This run uses the ASAP7 PDK with modified .lib files. The gates' delay, capacitance and power values were changed, so the results differ from those of the original ASAP7. The other PDK files (.lef, .gds, wire RC) are unchanged.

===== src/rtl/vec_pkg.sv =====
// Shared types and constants for the vector execute unit.
//   vop_e     : lane ALU operation encoding (matches the 2-bit op port)
//   state_e   : control FSM states
//   sat_limits: signed saturation limits for a lane width up to MAX_W bits
package vec_pkg;

    localparam int unsigned DEF_LANES  = 6;
    localparam int unsigned DEF_LANE_W = 8;
    localparam int unsigned MAX_W      = 64;

    typedef enum logic [1:0] {
        VOP_ADD = 2'b00,
        VOP_SUB = 2'b01,
        VOP_AND = 2'b10,
        VOP_OR  = 2'b11
    } vop_e;

    typedef enum logic [1:0] {
        ST_IDLE,
        ST_BUSY,
        ST_DONE
    } state_e;

    typedef struct packed {
        logic [MAX_W-1:0] pos;
        logic [MAX_W-1:0] neg;
    } sat_lim_t;

    // pos = 0111..1, neg = 1000..0 in the low w bits; upper bits are zero.
    function automatic sat_lim_t sat_limits(int unsigned w);
        sat_lim_t lim;
        lim.pos = '0;
        lim.neg = '0;
        for (int unsigned i = 0; i < MAX_W; i++) begin
            if (i + 1 < w) begin
                lim.pos[i] = 1'b1;
            end else if (i + 1 == w) begin
                lim.neg[i] = 1'b1;
            end
        end
        return lim;
    endfunction

endpackage


===== src/rtl/vec_exec_unit_if.sv =====
// Request/response bundle of the vector execute unit.
//   master: requester/consumer side (drives operands, in_valid, out_ready)
//   slave : execute unit side (drives in_ready, out_valid, result, flags)
interface vec_exec_unit_if #(
    parameter int unsigned LANES  = vec_pkg::DEF_LANES,
    parameter int unsigned LANE_W = vec_pkg::DEF_LANE_W
);
    logic                      in_valid;
    logic                      in_ready;
    logic [1:0]                op;
    logic                      bcast;
    logic                      swap;
    logic                      zero_a;
    logic                      sat;
    logic [LANES-1:0]          mask;
    logic [LANES*LANE_W-1:0]   src_a;
    logic [LANES*LANE_W-1:0]   src_b;
    logic                      out_valid;
    logic                      out_ready;
    logic [LANES*LANE_W-1:0]   result;
    logic                      zero;
    logic                      negative;
    logic                      overflow;

    modport master (
        output in_valid, op, bcast, swap, zero_a, sat, mask, src_a, src_b, out_ready,
        input  in_ready, out_valid, result, zero, negative, overflow
    );

    modport slave (
        input  in_valid, op, bcast, swap, zero_a, sat, mask, src_a, src_b, out_ready,
        output in_ready, out_valid, result, zero, negative, overflow
    );
endinterface


===== src/rtl/vec_lane_alu.sv =====
// Combinational single-lane ALU.
//   a, b : lane operands (a is the minuend for SUB)
//   op   : ADD / SUB / AND / OR
//   sat  : clamp signed ADD/SUB overflow to the signed max/min
//   y    : lane result; zero/neg describe y; ovf is signed overflow (ADD/SUB)
module vec_lane_alu import vec_pkg::*; #(
    parameter int unsigned LANE_W = DEF_LANE_W
) (
    input  logic [LANE_W-1:0] a,
    input  logic [LANE_W-1:0] b,
    input  vop_e              op,
    input  logic              sat,
    output logic [LANE_W-1:0] y,
    output logic              zero,
    output logic              neg,
    output logic              ovf
);
    localparam int unsigned MSB = LANE_W - 1;
    localparam sat_lim_t    LIM = sat_limits(LANE_W);

    logic [LANE_W-1:0] sum;
    logic [LANE_W-1:0] diff;

    always_comb begin
        sum  = a + b;
        diff = a - b;
        y    = '0;
        ovf  = 1'b0;
        case (op)
            VOP_ADD: begin
                y   = sum;
                ovf = (a[MSB] == b[MSB]) && (sum[MSB] != a[MSB]);
            end
            VOP_SUB: begin
                y   = diff;
                ovf = (a[MSB] != b[MSB]) && (diff[MSB] != a[MSB]);
            end
            VOP_AND: y = a & b;
            VOP_OR:  y = a | b;
            default: y = '0;
        endcase
        // On overflow the sign of a gives the true direction for both ADD and SUB.
        if (sat && ovf) begin
            y = a[MSB] ? LIM.neg[LANE_W-1:0] : LIM.pos[LANE_W-1:0];
        end
        zero = (y == '0);
        neg  = y[MSB];
    end
endmodule


===== src/rtl/vec_exec_unit.sv =====
// Vector execute unit: one ALU operation over LANES lanes of LANE_W bits,
// computed PHYS lanes per cycle over LANES/PHYS beats.
//   clk, rst : clock, asynchronous active-high reset
//   bus      : slave side of vec_exec_unit_if (request, operands, mask,
//              result, zero/negative/overflow flags, valid/ready both ways)
module vec_exec_unit import vec_pkg::*; #(
    parameter int unsigned LANES  = DEF_LANES,
    parameter int unsigned LANE_W = DEF_LANE_W,
    parameter int unsigned PHYS   = 2
) (
    input  logic          clk,
    input  logic          rst,
    vec_exec_unit_if.slave bus
);
    localparam int unsigned BEATS = LANES / PHYS;
    localparam int unsigned BW    = (BEATS > 1) ? $clog2(BEATS) : 1;
    localparam int unsigned LW    = (LANES > 1) ? $clog2(LANES) : 1;

    if (LANES % PHYS != 0) begin : g_lanes_chk
        $error("vec_exec_unit: LANES must be a multiple of PHYS");
    end

    state_e            state;
    logic [BW-1:0]     beat;
    vop_e              op_r;
    logic              sat_r;
    logic              swap_r;
    logic [LANES-1:0]  mask_r;
    // a_r holds A after zero_a, b_r holds B after bcast; swap is applied at the ALU.
    logic [LANE_W-1:0] a_r   [LANES];
    logic [LANE_W-1:0] b_r   [LANES];
    logic [LANE_W-1:0] res_r [LANES];
    logic              zero_r, neg_r, ovf_r;
    logic              in_ready_r, out_valid_r;

    logic [LW-1:0]          idx [PHYS];
    logic [PHYS*LANE_W-1:0] alu_a, alu_b, alu_y;
    logic [PHYS-1:0]        alu_z, alu_n, alu_o;
    logic [PHYS-1:0]        beat_mask, lane0_sel;
    logic                   beat_zero, beat_ovf;

    always_comb begin
        idx       = '{default: '0};
        alu_a     = '0;
        alu_b     = '0;
        beat_mask = '0;
        lane0_sel = '0;
        for (int unsigned p = 0; p < PHYS; p++) begin
            idx[p] = LW'(32'(beat) * PHYS + p);
            alu_a[p*LANE_W +: LANE_W] = swap_r ? b_r[idx[p]] : a_r[idx[p]];
            alu_b[p*LANE_W +: LANE_W] = swap_r ? a_r[idx[p]] : b_r[idx[p]];
            beat_mask[p] = mask_r[idx[p]];
            lane0_sel[p] = (idx[p] == '0) && mask_r[0];
        end
        beat_zero = &(alu_z | ~beat_mask);
        beat_ovf  = |(alu_o & beat_mask);
    end

    for (genvar p = 0; p < PHYS; p++) begin : g_alu
        vec_lane_alu #(.LANE_W(LANE_W)) u_alu (
            .a    (alu_a[p*LANE_W +: LANE_W]),
            .b    (alu_b[p*LANE_W +: LANE_W]),
            .op   (op_r),
            .sat  (sat_r),
            .y    (alu_y[p*LANE_W +: LANE_W]),
            .zero (alu_z[p]),
            .neg  (alu_n[p]),
            .ovf  (alu_o[p])
        );
    end

    always_ff @(posedge clk or posedge rst) begin
        if (rst) begin
            state       <= ST_IDLE;
            beat        <= '0;
            op_r        <= VOP_ADD;
            sat_r       <= 1'b0;
            swap_r      <= 1'b0;
            mask_r      <= '0;
            for (int unsigned i = 0; i < LANES; i++) begin
                a_r[i]   <= '0;
                b_r[i]   <= '0;
                res_r[i] <= '0;
            end
            zero_r      <= 1'b0;
            neg_r       <= 1'b0;
            ovf_r       <= 1'b0;
            in_ready_r  <= 1'b1;
            out_valid_r <= 1'b0;
        end else begin
            case (state)
                ST_IDLE: begin
                    if (bus.in_valid) begin
                        op_r   <= vop_e'(bus.op);
                        sat_r  <= bus.sat;
                        swap_r <= bus.swap;
                        mask_r <= bus.mask;
                        for (int unsigned i = 0; i < LANES; i++) begin
                            a_r[i] <= (bus.zero_a && i != 0) ? '0 : bus.src_a[i*LANE_W +: LANE_W];
                            b_r[i] <= bus.bcast ? bus.src_b[LANE_W-1:0] : bus.src_b[i*LANE_W +: LANE_W];
                        end
                        beat       <= '0;
                        zero_r     <= 1'b1;
                        neg_r      <= 1'b0;
                        ovf_r      <= 1'b0;
                        in_ready_r <= 1'b0;
                        state      <= ST_BUSY;
                    end
                end
                ST_BUSY: begin
                    for (int unsigned p = 0; p < PHYS; p++) begin
                        res_r[idx[p]] <= beat_mask[p] ? alu_y[p*LANE_W +: LANE_W] : a_r[idx[p]];
                    end
                    zero_r <= zero_r & beat_zero;
                    ovf_r  <= ovf_r | beat_ovf;
                    if (beat == '0) begin
                        neg_r <= |(alu_n & lane0_sel);
                    end
                    if (beat == BW'(BEATS - 1)) begin
                        out_valid_r <= 1'b1;
                        state       <= ST_DONE;
                    end else begin
                        beat <= beat + BW'(1);
                    end
                end
                ST_DONE: begin
                    if (bus.out_ready) begin
                        out_valid_r <= 1'b0;
                        in_ready_r  <= 1'b1;
                        state       <= ST_IDLE;
                    end
                end
                default: state <= ST_IDLE;
            endcase
        end
    end

    for (genvar i = 0; i < LANES; i++) begin : g_res
        assign bus.result[i*LANE_W +: LANE_W] = res_r[i];
    end

    assign bus.in_ready  = in_ready_r;
    assign bus.out_valid = out_valid_r;
    assign bus.zero      = zero_r;
    assign bus.negative  = neg_r;
    assign bus.overflow  = ovf_r;
endmodule


===== src/flat_wrapper.sv =====
// flat-port wrapper written by rule: the top's interface ports become plain ports
module vec_exec_unit_flat import vec_pkg::*;
#(
    parameter int unsigned LANES  = DEF_LANES,
    parameter int unsigned LANE_W = DEF_LANE_W,
    parameter int unsigned PHYS   = 2
)
  (clk, rst, bus_in_valid, bus_op, bus_bcast, bus_swap, bus_zero_a, bus_sat, bus_mask, bus_src_a, bus_src_b, bus_out_ready, bus_in_ready, bus_out_valid, bus_result, bus_zero, bus_negative, bus_overflow);
  vec_exec_unit_if #(.LANES(LANES), .LANE_W(LANE_W)) bus_i ();
  input  logic clk;
  input  logic rst;
  input wire logic [$bits(bus_i.in_valid)-1:0] bus_in_valid;
  input wire logic [$bits(bus_i.op)-1:0] bus_op;
  input wire logic [$bits(bus_i.bcast)-1:0] bus_bcast;
  input wire logic [$bits(bus_i.swap)-1:0] bus_swap;
  input wire logic [$bits(bus_i.zero_a)-1:0] bus_zero_a;
  input wire logic [$bits(bus_i.sat)-1:0] bus_sat;
  input wire logic [$bits(bus_i.mask)-1:0] bus_mask;
  input wire logic [$bits(bus_i.src_a)-1:0] bus_src_a;
  input wire logic [$bits(bus_i.src_b)-1:0] bus_src_b;
  input wire logic [$bits(bus_i.out_ready)-1:0] bus_out_ready;
  output wire logic [$bits(bus_i.in_ready)-1:0] bus_in_ready;
  output wire logic [$bits(bus_i.out_valid)-1:0] bus_out_valid;
  output wire logic [$bits(bus_i.result)-1:0] bus_result;
  output wire logic [$bits(bus_i.zero)-1:0] bus_zero;
  output wire logic [$bits(bus_i.negative)-1:0] bus_negative;
  output wire logic [$bits(bus_i.overflow)-1:0] bus_overflow;
  assign bus_i.in_valid = bus_in_valid;
  assign bus_i.op = bus_op;
  assign bus_i.bcast = bus_bcast;
  assign bus_i.swap = bus_swap;
  assign bus_i.zero_a = bus_zero_a;
  assign bus_i.sat = bus_sat;
  assign bus_i.mask = bus_mask;
  assign bus_i.src_a = bus_src_a;
  assign bus_i.src_b = bus_src_b;
  assign bus_i.out_ready = bus_out_ready;
  assign bus_in_ready = bus_i.in_ready;
  assign bus_out_valid = bus_i.out_valid;
  assign bus_result = bus_i.result;
  assign bus_zero = bus_i.zero;
  assign bus_negative = bus_i.negative;
  assign bus_overflow = bus_i.overflow;
  vec_exec_unit #(.LANES(LANES), .LANE_W(LANE_W), .PHYS(PHYS)) u_core (.clk(clk), .rst(rst), .bus(bus_i));
endmodule

===== config.mk =====
export PLATFORM = asap7
export DESIGN_NAME = vec_exec_unit_flat
export DESIGN_NICKNAME = d
export VERILOG_FILES = /design/src/rtl/vec_pkg.sv /design/src/rtl/vec_exec_unit_if.sv /design/src/rtl/vec_lane_alu.sv /design/src/rtl/vec_exec_unit.sv /design/src/flat_wrapper.sv
export SDC_FILE = /design/constraint.sdc
export NUM_CORES = 1
export LEC_CHECK = 0
export ABC_AREA = 1
export CAP_MARGIN = 20
export CORE_ASPECT_RATIO = 1.75
export CORE_MARGIN = 1
export CORE_UTILIZATION = 55
export CORNER = WC
export DETAILED_ROUTE_END_ITERATION = 6
export DONT_BUFFER_PORTS = 1
export GPL_ROUTABILITY_DRIVEN = 1
export PLACE_DENSITY = 0.71
export SETUP_SLACK_MARGIN = 2.0
export SKIP_LAST_GASP = 1
export SLEW_MARGIN = 20
export SYNTH_ARGS = -nofsm -noshare
export SYNTH_HDL_FRONTEND = slang
export SYNTH_HIERARCHICAL = 1
export SYNTH_MINIMUM_KEEP_SIZE = 0
export SYNTH_SLANG_ARGS = --single-unit
export WC_NLDM_LIB_FILES = /design/modified/asap7sc7p5t_AO_RVT_SS_nldm_211120.lib /design/modified/asap7sc7p5t_INVBUF_RVT_SS_nldm_220122.lib /design/modified/asap7sc7p5t_OA_RVT_SS_nldm_211120.lib /design/modified/asap7sc7p5t_SIMPLE_RVT_SS_nldm_211120.lib /design/modified/asap7sc7p5t_SEQ_RVT_SS_nldm_220123.lib

===== constraint.sdc =====
# times in ps, capacitances in fF
create_clock -name clk -period 1125 [get_ports clk]
set_input_delay 112.5 -clock clk [delete_from_list [all_inputs] [get_ports clk]]
set_output_delay 112.5 -clock clk [all_outputs]
set_load 1 [all_outputs]

===== asap7_excerpts/config.mk =====
# From asap7/config.mk (excerpt)
# A value set with ?= is a default, which the design's own settings replace.
export DONT_USE_CELLS          = *x1p*_ASAP7* *xp*_ASAP7*
export DONT_USE_CELLS          += SDF* ICG*
export PLACE_DENSITY ?= 0.60
export MIN_ROUTING_LAYER       ?= M2
export MIN_CLK_ROUTING_LAYER   ?= M4
export MAX_ROUTING_LAYER       ?= M7

===== asap7_excerpts/tech.lef =====
# From asap7/lef/asap7_tech_1x_201209.lef (excerpt)
LAYER M2
  TYPE ROUTING ;
  DIRECTION HORIZONTAL ;
  WIDTH 0.018 ;
  PITCH 0.045 0.036 ;
END M2
LAYER M3
  TYPE ROUTING ;
  DIRECTION VERTICAL ;
  PITCH 0.036 ;
  WIDTH 0.018 ;
END M3
LAYER M4
  TYPE ROUTING ;
  DIRECTION HORIZONTAL ;
  PITCH 0.048 ;
  WIDTH 0.024 ;
END M4
LAYER M5
  TYPE ROUTING ;
  DIRECTION VERTICAL ;
  PITCH 0.048 ;
  WIDTH 0.024 ;
END M5
LAYER M6
  TYPE ROUTING ;
  DIRECTION HORIZONTAL ;
  PITCH 0.064 ;
  WIDTH 0.032 ;
END M6
LAYER M7
  TYPE ROUTING ;
  DIRECTION VERTICAL ;
  PITCH 0.064 ;
  WIDTH 0.032 ;
  TYPE ROUTING ;
  DIRECTION VERTICAL ;
END M7
# From asap7/lef/asap7sc7p5t_28_R_1x_220121a.lef (excerpt)
SITE asap7sc7p5t
  CLASS CORE ;
  SIZE 0.054 BY 0.270 ;
END asap7sc7p5t

===== asap7_excerpts/setRC.tcl =====
# From asap7/setRC.tcl (excerpt)
# kohm/um and fF/um, for estimates until the routed wires are extracted.
set_layer_rc -layer M2 -resistance 4.62311E-02 -capacitance 1.84542E-01
set_layer_rc -layer M3 -resistance 3.63251E-02 -capacitance 1.53955E-01
set_layer_rc -layer M4 -resistance 2.03083E-02 -capacitance 1.89434E-01
set_layer_rc -layer M5 -resistance 1.93005E-02 -capacitance 1.71593E-01
set_layer_rc -layer M6 -resistance 1.18619E-02 -capacitance 1.76146E-01
set_layer_rc -layer M7 -resistance 1.25311E-02 -capacitance 1.47030E-01
set_wire_rc -signal -resistance 3.23151E-02 -capacitance 1.73323E-01
set_wire_rc -clock -resistance 5.13971E-02 -capacitance 1.44549E-01

===== asap7_excerpts/modified/cells.lib =====
/* modified .lib (not the original values) */
/* Excerpt of the modified library that the flow read. It holds, for a selection of cell families,
   the type with the most total area after synthesis. It also covers part of the worst setup path
   after layout. Delay tables are given for some arcs of that path, cut to the rows and columns near
   its slews and loads. Where several tables fit an arc's edges, the slowest sets its delay; tables
   that set no delay on this path are left out. Further tables are examples, with their first few
   index points only. Units and nominal conditions, the same in each file, are given once.
   Everything else is left out. */
/* /design/modified/asap7sc7p5t_AO_RVT_SS_nldm_211120.lib (modified) */
library (asap7sc7p5t_AO_RVT_SS_nldm_211120) {
  delay_model : table_lookup;
  capacitive_load_unit (1,ff);
  leakage_power_unit : "1pW";
  time_unit : "1ps";
  voltage_unit : "1V";
  nom_voltage : 0.63;
  lu_table_template (delay_template_7x7_x1) {
    variable_1 : input_net_transition;
    variable_2 : total_output_net_capacitance;
  }
  power_lut_template (power_template_7x7_x1) {
    variable_1 : input_transition_time;
    variable_2 : total_output_net_capacitance;
  }
  cell (AO21x1_ASAP7_75t_R) {
    area : 0.08748;
    leakage_power () {
      value : 3446.43;
    }
    pin (Y) {
      direction : output;
      function : "(A1 * A2) + (B)";
      max_capacitance : 46.08;
      internal_power () {
        related_pin : "B";
        when : "(!A1 * !A2)";
        rise_power (power_template_7x7_x1) {
          index_1 ("5, 10, 20");
          index_2 ("0.72, 1.44, 2.88");
          values ( \
            "0.0933012, 0.0963619, 0.098701", \
            "0.0905985, 0.0937777, 0.0963378", \
            "0.0856295, 0.0884424, 0.0916275" \
          );
        }
      }
    }
    pin (A1) {
      direction : input;
      capacitance : 0.581392;
    }
    pin (A2) {
      direction : input;
      capacitance : 0.596925;
    }
    pin (B) {
      direction : input;
      capacitance : 0.597929;
    }
  }
  cell (AOI21x1_ASAP7_75t_R) {
    area : 0.11664;
    pin (Y) {
      direction : output;
      function : "(!A1 * !B) + (!A2 * !B)";
      max_capacitance : 23.04;
      timing () {
        related_pin : "A1";
        timing_sense : negative_unate;
        timing_type : combinational;
        cell_fall (delay_template_7x7_x1) {
          index_1 ("20, 40");
          index_2 ("0.36, 0.72, 1.44, 2.88");
          values ( \
            "10.995, 12.4626, 15.045, 19.906", \
            "14.3795, 16.3866, 19.7749, 25.4302" \
          );
        }
      }
    }
    pin (A1) {
      direction : input;
      capacitance : 1.16328;
    }
    pin (A2) {
      direction : input;
      capacitance : 1.00045;
    }
    pin (B) {
      direction : input;
      capacitance : 1.20498;
    }
  }
}
/* /design/modified/asap7sc7p5t_INVBUF_RVT_SS_nldm_220122.lib (modified) */
library (asap7sc7p5t_INVBUF_RVT_SS_nldm_211120) {
  lu_table_template (delay_template_7x7_x1) {
    variable_1 : input_net_transition;
    variable_2 : total_output_net_capacitance;
  }
  cell (BUFx2_ASAP7_75t_R) {
    area : 0.0729;
    leakage_power () {
      value : 2715.7;
    }
    pin (Y) {
      direction : output;
      function : "A";
      max_capacitance : 92.16;
      timing () {
        related_pin : "A";
        timing_sense : positive_unate;
        timing_type : combinational;
        cell_rise (delay_template_7x7_x1) {
          index_1 ("5, 10");
          index_2 ("1.44, 2.88, 5.76");
          values ( \
            "21.7223, 26.4373, 35.0352", \
            "23.4107, 28.1468, 36.6563" \
          );
        }
      }
    }
    pin (A) {
      direction : input;
      capacitance : 0.6078;
    }
  }
  cell (INVx1_ASAP7_75t_R) {
    area : 0.04374;
    leakage_power () {
      value : 1060.74;
    }
    pin (Y) {
      direction : output;
      function : "!A";
      max_capacitance : 46.08;
      timing () {
        related_pin : "A";
        timing_sense : negative_unate;
        timing_type : combinational;
        cell_fall (delay_template_7x7_x1) {
          index_1 ("5, 10, 20");
          index_2 ("0.72, 1.44, 2.88");
          values ( \
            "6.96666, 10.0101, 16.0046", \
            "8.63311, 11.5885, 17.6398", \
            "11.4563, 14.8464, 20.8625" \
          );
        }
      }
    }
    pin (A) {
      direction : input;
      capacitance : 0.607704;
    }
  }
}
/* /design/modified/asap7sc7p5t_OA_RVT_SS_nldm_211120.lib (modified) */
library (asap7sc7p5t_OA_RVT_SS_nldm_211120) {
  lu_table_template (delay_template_7x7_x1) {
    variable_1 : input_net_transition;
    variable_2 : total_output_net_capacitance;
  }
  power_lut_template (power_template_7x7_x1) {
    variable_1 : input_transition_time;
    variable_2 : total_output_net_capacitance;
  }
  cell (OAI21x1_ASAP7_75t_R) {
    area : 0.11664;
    leakage_power () {
      value : 3990.25;
    }
    pin (Y) {
      direction : output;
      function : "(!A1 * !A2) + (!B)";
      max_capacitance : 46.08;
      timing () {
        related_pin : "B";
        timing_sense : negative_unate;
        timing_type : combinational;
        when : "(!A1 * A2)";
        cell_fall (delay_template_7x7_x1) {
          index_1 ("40, 80");
          index_2 ("2.88, 5.76, 11.52");
          values ( \
            "26.0052, 36.086, 55.8325", \
            "34.5328, 46.8579, 66.9968" \
          );
        }
      }
      internal_power () {
        related_pin : "B";
        when : "(!A1 * A2)";
        rise_power (power_template_7x7_x1) {
          index_1 ("5, 10, 20");
          index_2 ("0.72, 1.44");
          values ( \
            "0.374851, 0.379541", \
            "0.368188, 0.372868", \
            "0.359202, 0.365507" \
          );
        }
      }
    }
    pin (A1) {
      direction : input;
      capacitance : 0.925416;
    }
    pin (A2) {
      direction : input;
      capacitance : 0.78693;
    }
    pin (B) {
      direction : input;
      capacitance : 1.0508;
    }
  }
}
/* /design/modified/asap7sc7p5t_SIMPLE_RVT_SS_nldm_211120.lib (modified) */
library (asap7sc7p5t_SIMPLE_RVT_SS_nldm_211120) {
  lu_table_template (delay_template_7x7_x1) {
    variable_1 : input_net_transition;
    variable_2 : total_output_net_capacitance;
  }
  cell (AND2x2_ASAP7_75t_R) {
    area : 0.08748;
    leakage_power () {
      value : 3003.75;
    }
    pin (Y) {
      direction : output;
      function : "(A * B)";
      max_capacitance : 92.16;
      timing () {
        related_pin : "B";
        timing_sense : positive_unate;
        timing_type : combinational;
        cell_rise (delay_template_7x7_x1) {
          index_1 ("80, 160");
          index_2 ("1.44, 2.88");
          values ( \
            "35.3091, 39.5504", \
            "44.5564, 48.9691" \
          );
        }
      }
    }
    pin (A) {
      direction : input;
      capacitance : 0.474346;
    }
    pin (B) {
      direction : input;
      capacitance : 0.519811;
    }
  }
  cell (FAx1_ASAP7_75t_R) {
    area : 0.20412;
    leakage_power () {
      value : 6409.18;
    }
    pin (CON) {
      direction : output;
      function : "(!A * !B) + (!A * !CI) + (!B * !CI)";
      max_capacitance : 46.08;
      timing () {
        related_pin : "A";
        timing_sense : negative_unate;
        timing_type : combinational;
        cell_rise (delay_template_7x7_x1) {
          index_1 ("5, 10");
          index_2 ("0.72, 1.44, 2.88");
          values ( \
            "25.5412, 33.7121, 49.9166", \
            "27.0332, 35.229, 51.4723" \
          );
        }
      }
    }
    pin (SN) {
      direction : output;
      function : "(A * B * !CI) + (A * !B * CI) + (!A * B * CI) + (!A * !B * !CI)";
      max_capacitance : 46.08;
    }
    pin (A) {
      direction : input;
      capacitance : 1.58053;
    }
    pin (B) {
      direction : input;
      capacitance : 1.72938;
    }
    pin (CI) {
      direction : input;
      capacitance : 1.31233;
    }
  }
  cell (NAND2x1_ASAP7_75t_R) {
    area : 0.08748;
    leakage_power () {
      value : 2427.36;
    }
    pin (Y) {
      direction : output;
      function : "(!A) + (!B)";
      max_capacitance : 46.08;
      timing () {
        related_pin : "B";
        timing_sense : negative_unate;
        timing_type : combinational;
        cell_rise (delay_template_7x7_x1) {
          index_1 ("20, 40, 80, 160");
          index_2 ("0.72, 1.44");
          values ( \
            "14.3894, 18.3022", \
            "18.9465, 24.0979", \
            "25.2339, 32.236", \
            "33.843, 43.5221" \
          );
        }
      }
    }
    pin (A) {
      direction : input;
      capacitance : 0.998891;
    }
    pin (B) {
      direction : input;
      capacitance : 0.9984;
    }
  }
  cell (NOR2x1_ASAP7_75t_R) {
    area : 0.08748;
    leakage_power () {
      value : 3219.02;
    }
    pin (Y) {
      direction : output;
      function : "(!A * !B)";
      max_capacitance : 46.08;
      timing () {
        related_pin : "A";
        timing_sense : negative_unate;
        timing_type : combinational;
        cell_fall (delay_template_7x7_x1) {
          index_1 ("10, 20, 40");
          index_2 ("1.44, 2.88");
          values ( \
            "15.1561, 21.3729", \
            "18.3727, 24.5805", \
            "24.6601, 31.2854" \
          );
        }
      }
    }
    pin (A) {
      direction : input;
      capacitance : 1.10004;
    }
    pin (B) {
      direction : input;
      capacitance : 1.11812;
    }
  }
  cell (OR3x1_ASAP7_75t_R) {
    area : 0.08748;
    leakage_power () {
      value : 2848.12;
    }
    pin (Y) {
      direction : output;
      function : "(A) + (B) + (C)";
      max_capacitance : 46.08;
      timing () {
        related_pin : "A";
        timing_sense : positive_unate;
        timing_type : combinational;
        cell_rise (delay_template_7x7_x1) {
          index_1 ("5, 10");
          index_2 ("0.72, 1.44, 2.88");
          values ( \
            "16.7482, 20.9911, 29.1214", \
            "18.2665, 22.5303, 30.6989" \
          );
        }
      }
    }
    pin (A) {
      direction : input;
      capacitance : 0.67549;
    }
    pin (B) {
      direction : input;
      capacitance : 0.628411;
    }
    pin (C) {
      direction : input;
      capacitance : 0.629052;
    }
  }
  cell (TIEHIx1_ASAP7_75t_R) {
    area : 0.04374;
    leakage_power () {
      value : 1.73792;
    }
    pin (H) {
      direction : output;
      function : "1";
    }
  }
  cell (XOR2x2_ASAP7_75t_R) {
    area : 0.16038;
    leakage_power () {
      value : 6846.38;
    }
    pin (Y) {
      direction : output;
      function : "(A * !B) + (!A * B)";
      max_capacitance : 92.16;
      timing () {
        related_pin : "B";
        timing_sense : positive_unate;
        timing_type : combinational;
        when : "!A";
        cell_fall (delay_template_7x7_x1) {
          index_1 ("40, 80");
          index_2 ("2.88, 5.76, 11.52");
          values ( \
            "39.7121, 46.2802, 57.5691", \
            "46.1101, 52.7567, 64.1528" \
          );
        }
      }
    }
    pin (A) {
      direction : input;
      capacitance : 1.02518;
    }
    pin (B) {
      direction : input;
      capacitance : 1.0904;
    }
  }
}
/* /design/modified/asap7sc7p5t_SEQ_RVT_SS_nldm_220123.lib (modified) */
library (asap7sc7p5t_SEQ_RVT_SS_nldm_220123) {
  lu_table_template (delay_template_7x7) {
    variable_1 : input_net_transition;
    variable_2 : total_output_net_capacitance;
  }
  power_lut_template (passive_power_template_7x1) {
    variable_1 : input_transition_time;
  }
  cell (DFFASRHQNx1_ASAP7_75t_R) {
    area : 0.37908;
    leakage_power () {
      value : 7688.43;
    }
    pin (QN) {
      direction : output;
      function : "IQN";
      max_capacitance : 46.08;
      timing () {
        related_pin : "CLK";
        timing_sense : non_unate;
        timing_type : rising_edge;
        cell_rise (delay_template_7x7) {
          index_1 ("10, 20");
          index_2 ("5.76, 11.52");
          values ( \
            "103.012, 135.989", \
            "106.181, 139.154" \
          );
        }
      }
    }
    pin (CLK) {
      direction : input;
      capacitance : 0.503419;
      internal_power () {
        when : "(!D * !RESETN * !SETN * !QN)";
        rise_power (passive_power_template_7x1) {
          index_1 ("5, 10, 20");
          values ( \
            "0.254722, 0.252835, 0.249847" \
          );
        }
      }
    }
    pin (D) {
      direction : input;
      capacitance : 0.612261;
    }
    pin (RESETN) {
      direction : input;
      capacitance : 0.816669;
    }
    pin (SETN) {
      direction : input;
      capacitance : 1.19064;
    }
    ff (IQN,IQNN) {
      clear : "!SETN";
      clocked_on : "CLK";
      next_state : "!D";
      preset : "!RESETN";
    }
  }
}

The following results are with the modified .lib, not the original.
Cells and area after synthesis, for the excerpt's cell types --
Instances and area:
- DFFASRHQNx1 | number 163, total area 61.790 sq um
- OAI21x1 | number 186, total area 21.695 sq um
- AO21x1 | number 173, total area 15.134 sq um
- NAND2x1 | number 152, total area 13.297 sq um
- INVx1 | number 271, total area 11.854 sq um
- AND2x2 | number 78, total area 6.823 sq um
- NOR2x1 | number 70, total area 6.124 sq um
- AOI21x1 | number 51, total area 5.949 sq um
- XOR2x2 | number 25, total area 4.010 sq um
- BUFx2 | number 47, total area 3.426 sq um
- FAx1 | number 4, total area 0.816 sq um
- OR3x1 | number 6, total area 0.525 sq um
- TIEHIx1 | number 1, total area 0.044 sq um
- other types (27) | number 218, total area 24.873 sq um
- total | number 1445, total area 176.360 sq um

Cell delays on the worst setup path of the routed design --
With extracted wires. A load is pins plus wire; the timer also models wire resistance, so a delay can differ from the table's value at that load.
Start of the path: path kind reg2reg, clock arrival at the launching flip-flop 111.0 ps
Arcs:
- DFFASRHQNx1 | timing arc CLK to QN, transitions rise to rise, input wire delay 0.0 ps, slew at the input 18.2 ps, output load 10.94 fF, arc delay 135.0 ps, output arrival 245.9 ps
- INVx6 | timing arc A to Y, transitions rise to fall, input wire delay 0.6 ps, slew at the input 150.9 ps, output load 26.33 fF, arc delay 56.1 ps, output arrival 302.6 ps
- NAND2x2 | timing arc B to Y, transitions fall to rise, input wire delay 3.1 ps, slew at the input 77.5 ps, output load 17.96 fF, arc delay 72.6 ps, output arrival 378.3 ps
- INVx2 | timing arc A to Y, transitions rise to fall, input wire delay 7.6 ps, slew at the input 126.4 ps, output load 30.44 fF, arc delay 102.6 ps, output arrival 488.5 ps
- NAND2x1 | timing arc B to Y, transitions fall to rise, input wire delay 2.0 ps, slew at the input 156.7 ps, output load 1.12 fF, arc delay 38.7 ps, output arrival 529.2 ps
- OAI21x1 | timing arc B to Y, transitions rise to fall, input wire delay 0.1 ps, slew at the input 44.8 ps, output load 4.46 fF, arc delay 32.4 ps, output arrival 561.7 ps
- NAND2x1 | timing arc B to Y, transitions fall to rise, input wire delay 0.5 ps, slew at the input 48.1 ps, output load 1.17 fF, arc delay 23.7 ps, output arrival 585.8 ps
- OAI21x1 | timing arc B to Y, transitions rise to fall, input wire delay 0.1 ps, slew at the input 44.4 ps, output load 5.05 fF, arc delay 34.5 ps, output arrival 620.4 ps
- XOR2x2 | timing arc B to Y, transitions fall to fall, input wire delay 0.4 ps, slew at the input 64.2 ps, output load 6.35 fF, arc delay 51.1 ps, output arrival 672.0 ps
- NAND2x1 | timing arc A to Y, transitions fall to rise, input wire delay 0.6 ps, slew at the input 32.6 ps, output load 2.17 fF, arc delay 28.3 ps, output arrival 700.9 ps
- NOR2x1 | timing arc A to Y, transitions rise to fall, input wire delay 0.1 ps, slew at the input 36.1 ps, output load 1.94 fF, arc delay 25.7 ps, output arrival 726.7 ps
- AOI21x1 | timing arc A1 to Y, transitions fall to rise, input wire delay 0.1 ps, slew at the input 27.2 ps, output load 2.51 fF, arc delay 24.6 ps, output arrival 751.4 ps
- AOI21x1 | timing arc A2 to Y, transitions rise to fall, input wire delay 0.1 ps, slew at the input 38.3 ps, output load 1.71 fF, arc delay 18.3 ps, output arrival 769.7 ps
- AND2x2 | timing arc B to Y, transitions fall to fall, input wire delay 0.1 ps, slew at the input 31.0 ps, output load 1.06 fF, arc delay 26.6 ps, output arrival 796.5 ps
- OAI21x1 | timing arc A1 to Y, transitions fall to rise, input wire delay 0.1 ps, slew at the input 9.8 ps, output load 9.84 fF, arc delay 57.9 ps, output arrival 854.5 ps
- AND2x2 | timing arc B to Y, transitions rise to rise, input wire delay 1.9 ps, slew at the input 122.1 ps, output load 1.82 fF, arc delay 41.3 ps, output arrival 897.7 ps
- AND2x2 | timing arc A to Y, transitions rise to rise, input wire delay 0.1 ps, slew at the input 17.9 ps, output load 0.63 fF, arc delay 20.9 ps, output arrival 918.7 ps
- AND4x2 | timing arc A to Y, transitions rise to rise, input wire delay 0.0 ps, slew at the input 9.4 ps, output load 0.75 fF, arc delay 33.2 ps, output arrival 951.9 ps
- INVx1 | timing arc A to Y, transitions rise to fall, input wire delay 0.1 ps, slew at the input 15.3 ps, output load 1.13 fF, arc delay 11.9 ps, output arrival 963.8 ps
- OAI21x1 | timing arc B to Y, transitions fall to rise, input wire delay 0.1 ps, slew at the input 13.3 ps, output load 1.21 fF, arc delay 10.1 ps, output arrival 974.0 ps
- AOI21x1 | timing arc A1 to Y, transitions rise to fall, input wire delay 0.1 ps, slew at the input 31.0 ps, output load 0.82 fF, arc delay 15.1 ps, output arrival 989.2 ps
- OAI21x1 | timing arc A2 to Y, transitions fall to rise, input wire delay 0.0 ps, slew at the input 15.8 ps, output load 0.67 fF, arc delay 13.8 ps, output arrival 1003.0 ps
At the end point: arrival 1003.1 ps, data required time 1199.7 ps, setup slack 196.6 ps

The following results are with the modified .lib, not the original.
==> results by group <==
Timing
  – Fin Clk Skew: 12.29 ps
  – Finish-stage setup viols: 0
  – Final worst path period need: ~930 ps
  – Final clock period utilization by the worst path: just over 80%
  – Timing-limited maximum frequency: 1.077 GHz
  – Normalized max-slew margin: 13.71%
  – Unrepaired setup endpoints after global routing: false
  – Number of hold-slack violations in the final timing report: 0
  – Final Max Tran Viols: 0
  – Setup WS post-layout: around 200 ps
  – Setup total negative slack: 0 ps
  – Least-Margin Pin Slew: 276.1 ps

Critical path
  – Most frequent CP cell: OAI21x1
  – Crit Path Max Fanout: 31
  – Arrival time of data at the critical path endpoint: 1003 ps
  – Worst setup path category: reg -> reg
  – Kind of end point of the critical path: flip-flop
  – Ordered list of cells on the worst path: INVx6, NAND2x2, INVx2, NAND2x1, OAI21x1, NAND2x1, OAI21x1, XOR2x2, NAND2x1, NOR2x1, AOI21x1, AOI21x1, AND2x2, OAI21x1, AND2x2, AND2x2, AND4x2, INVx1, OAI21x1, AOI21x1, OAI21x1
  – Delay of the slowest cell on the worst path: roughly 130 ps
  – Nature of the critical path startpoint: flip-flop
  – Worst endpoint required time: roughly 1200 ps
  – Critical path's slowest cell: DFFASRHQNx1

Layout
  – Most used cells in the layout excluding fill and tap cells: INVx1, OAI21x1, AO21x1, DFFASRHQNx1, TIEHIx1
  – Share of cells above drive strength 1: ~17%
  – Final cell count without fillers: 1757
  – Most frequent standard cell in the layout excluding fill and tap cells: INVx1
  – Post-route standard cell area excluding fillers: a little under 200 um2
  – Fillers: 1736
  – Antenna cells: 0
  – Area of the multi-input gates: 94.73 um2
  – Area growth, synth to finish: 9.342%
  – Number of nets in the finished design: 1686
  – Sequential standard cell area: between 60 and 70 um2

Clock network
  – Clock latency of the later-clocked register in the worst-skew pair: between 100 and 150 ps
  – CTS root buffer: BUFx8
  – Maximum level of the CTS H-tree: 4
  – Num CTS Buffers: 17
  – Clock Path Buffers: 2
  – Clock-pin slew on the worst setup and hold paths: slightly below 20 ps
  – Resized cells post-CTS: 0
  – Post-CTS Hold Buffers: 5
  – # Post-CTS Setup Buffers: 0
  – TritonCTS clock tree: done
  – Clock Sinks: 163

Logic synthesis
  – Number of different library cells in the post-synthesis netlist: 40
  – Sequential element share of the synthesized area: between 30% and 40%
  – Post-synthesis average cell area: 0.1220 um2
  – FF+latch count, synth: 163
  – Yosys warnings: 35
  – Number of instances in the synthesized netlist: around 1400
  – Post-synth design cell area: 176.4 um2

Floorplanning
  – Die H: 25.69 um
  – Top-Level Pins: between 150 and 200
  – Number of core rows: 87
  – Initial standard-cell utilization of the core: 55.61%
  – Area of the die: 399.1 um2
  – Std-Cell Core Area: 317.1 um2
  – Die outline width: 15.54 um

Route
  – Drt wl/cell: 2.359 um
  – Remaining antenna violation count: 0
  – Total via count after detailed routing: 12298
  – Post-detailed-route DRC marker count: 0
  – Routed length on M2: approximately 1.3 mm
  – Detail Route M4 WL: 322 um
  – First-pass iteration count of the detailed router: 4
  – Average vias per placed instance: 6.999
  – DRC violation total after the first TritonRoute iteration: 220
  – Total wire length: slightly above 4 mm
  – M3 wire len: between 2 and 2.5 mm

Global routing
  – Number of global-route vias before repair: 11428
  – Overflow left after global routing: 0
  – Total global-route track usage: 12.67%
  – Largest net degree at the start of global routing: 93
  – First-pass GRT wire length: 6.255 mm

Place
  – Global placer's final weighted congestion: 0.6371
  – Cell area after placement: between 150 and 200 um2
  – Sum of net half-perimeters after detailed placement: 3.261 mm
  – Quantity of I/O buffers inserted on ports: 0
  – Pre-CTS worst setup slack: 213.5 ps
  – Placed cell count: between 1500 and 2000

Status
  – Run status: complete, no violations

Min path
  – Hold WC Path Type: in -> async

Run
  – Max capacitance violation total: 0
==> layout make-up <==
| type | count | area share, % |
|---|---|---|
| Sequential cell | 163 | 32.04 |
| Tap cell | 174 | 2.631 |
| Clock buffer | 23 | 3.463 |
| Timing Repair Buffer | 17 | 1.240 |
| Inverter | 284 | 6.707 |
| Clock inverter | 9 | 1.096 |
| Multi-Input combinational cell | 924 | 49.12 |
| Tie cell | 163 | 3.697 |
==> worst max-delay path, delay by kind of cell, from the launching register on <==
kind / cells / cell delay (ps)
buf+inv: 3 / 171
simple gates: 9 / 311
xor+xnor: 1 / 51
compound gates: 8 / 207
flops: 1 / 135
==> Yosys cell counts, drive strengths merged <==
cell type / n / area share, %
AO22: 3 / 0.23
OAI21: 186 / 12
DFFASRHQN: 163 / 35
OA21: 52 / 3.0
OR4: 2 / 0.12
NOR2: 74 / 3.8
AOI221: 5 / 0.58
XNOR2: 7 / 0.64
AOI21: 51 / 3.4
OR3: 6 / 0.30
AO21: 173 / 8.6
OA211: 11 / 0.73
BUF: 73 / 4.0
AND3: 53 / 2.6
INV: 284 / 7.3
FA: 4 / 0.46
OAI22: 8 / 0.66
AND2: 84 / 4.4
NAND2: 161 / 8.3
XOR2: 25 / 2.3
TIEHI: 1 / 0.025
OR2: 6 / 0.31
AND4: 2 / 0.13
AOI22: 11 / 0.91
==> kinds of logic (layout without fill, tap and decap cells) <==
| family | Yosys count | in the layout | synth area share (%) |
|---|---|---|---|
| other cells | 1 | 163 | 0.02480 |
| simple gates | 388 | 388 | 19.96 |
| flops | 163 | 163 | 35.04 |
| buf+inv | 357 | 333 | 11.23 |
| xor+xnor | 32 | 32 | 2.918 |
| fa+ha+maj | 4 | 4 | 0.4630 |
| compound gates | 500 | 500 | 30.37 |
==> metrics by stage <==
step	util [%]	hold WS [ps]
CTS	60.38	3.519
global route	60.81	6.031
finish	60.81	10.23
detailed placement	57.49	70.77
global placement	57.49	70.16
floorplan	-	64.49
==> flip-flops by register name, summed over array words and instances, names as in the netlist, 2 cells and up <==
signal,count
u_core/bus.result,48
u_core/a_r,48
u_core/op_r,2
u_core/b_r,48
u_core/mask_r,6
u_core/beat,2
u_core/state,2
==> final timing paths <==
kind / slack, ps / from / endpoint / depth (start not counted)
max: 197 / u_core/beat[1] / u_core/bus.zero / 21
min: 10 / rst / u_core/a_r[5] / 1
max reg2reg: 197 / u_core/beat[1] / u_core/bus.zero / 21
min reg2reg: 70 / u_core/bus.out_valid / u_core/bus.out_valid / 1
max in group asynchronous: 895 / rst / u_core/bus.in_ready / 3
min in group clk: 11 / bus_out_ready / u_core/state[1] / 2
==> metal layers <==
layer	global-route usage (%)	share of wire (%)
M7	0	0
M6	0	0
M5	4.782	4.8
M4	3.299	7.8
M3	28.99	56
M2	24.13	31
Power is not shown: default switching activity piles up to over one toggle a cycle in this logic, so the estimate is an artifact.
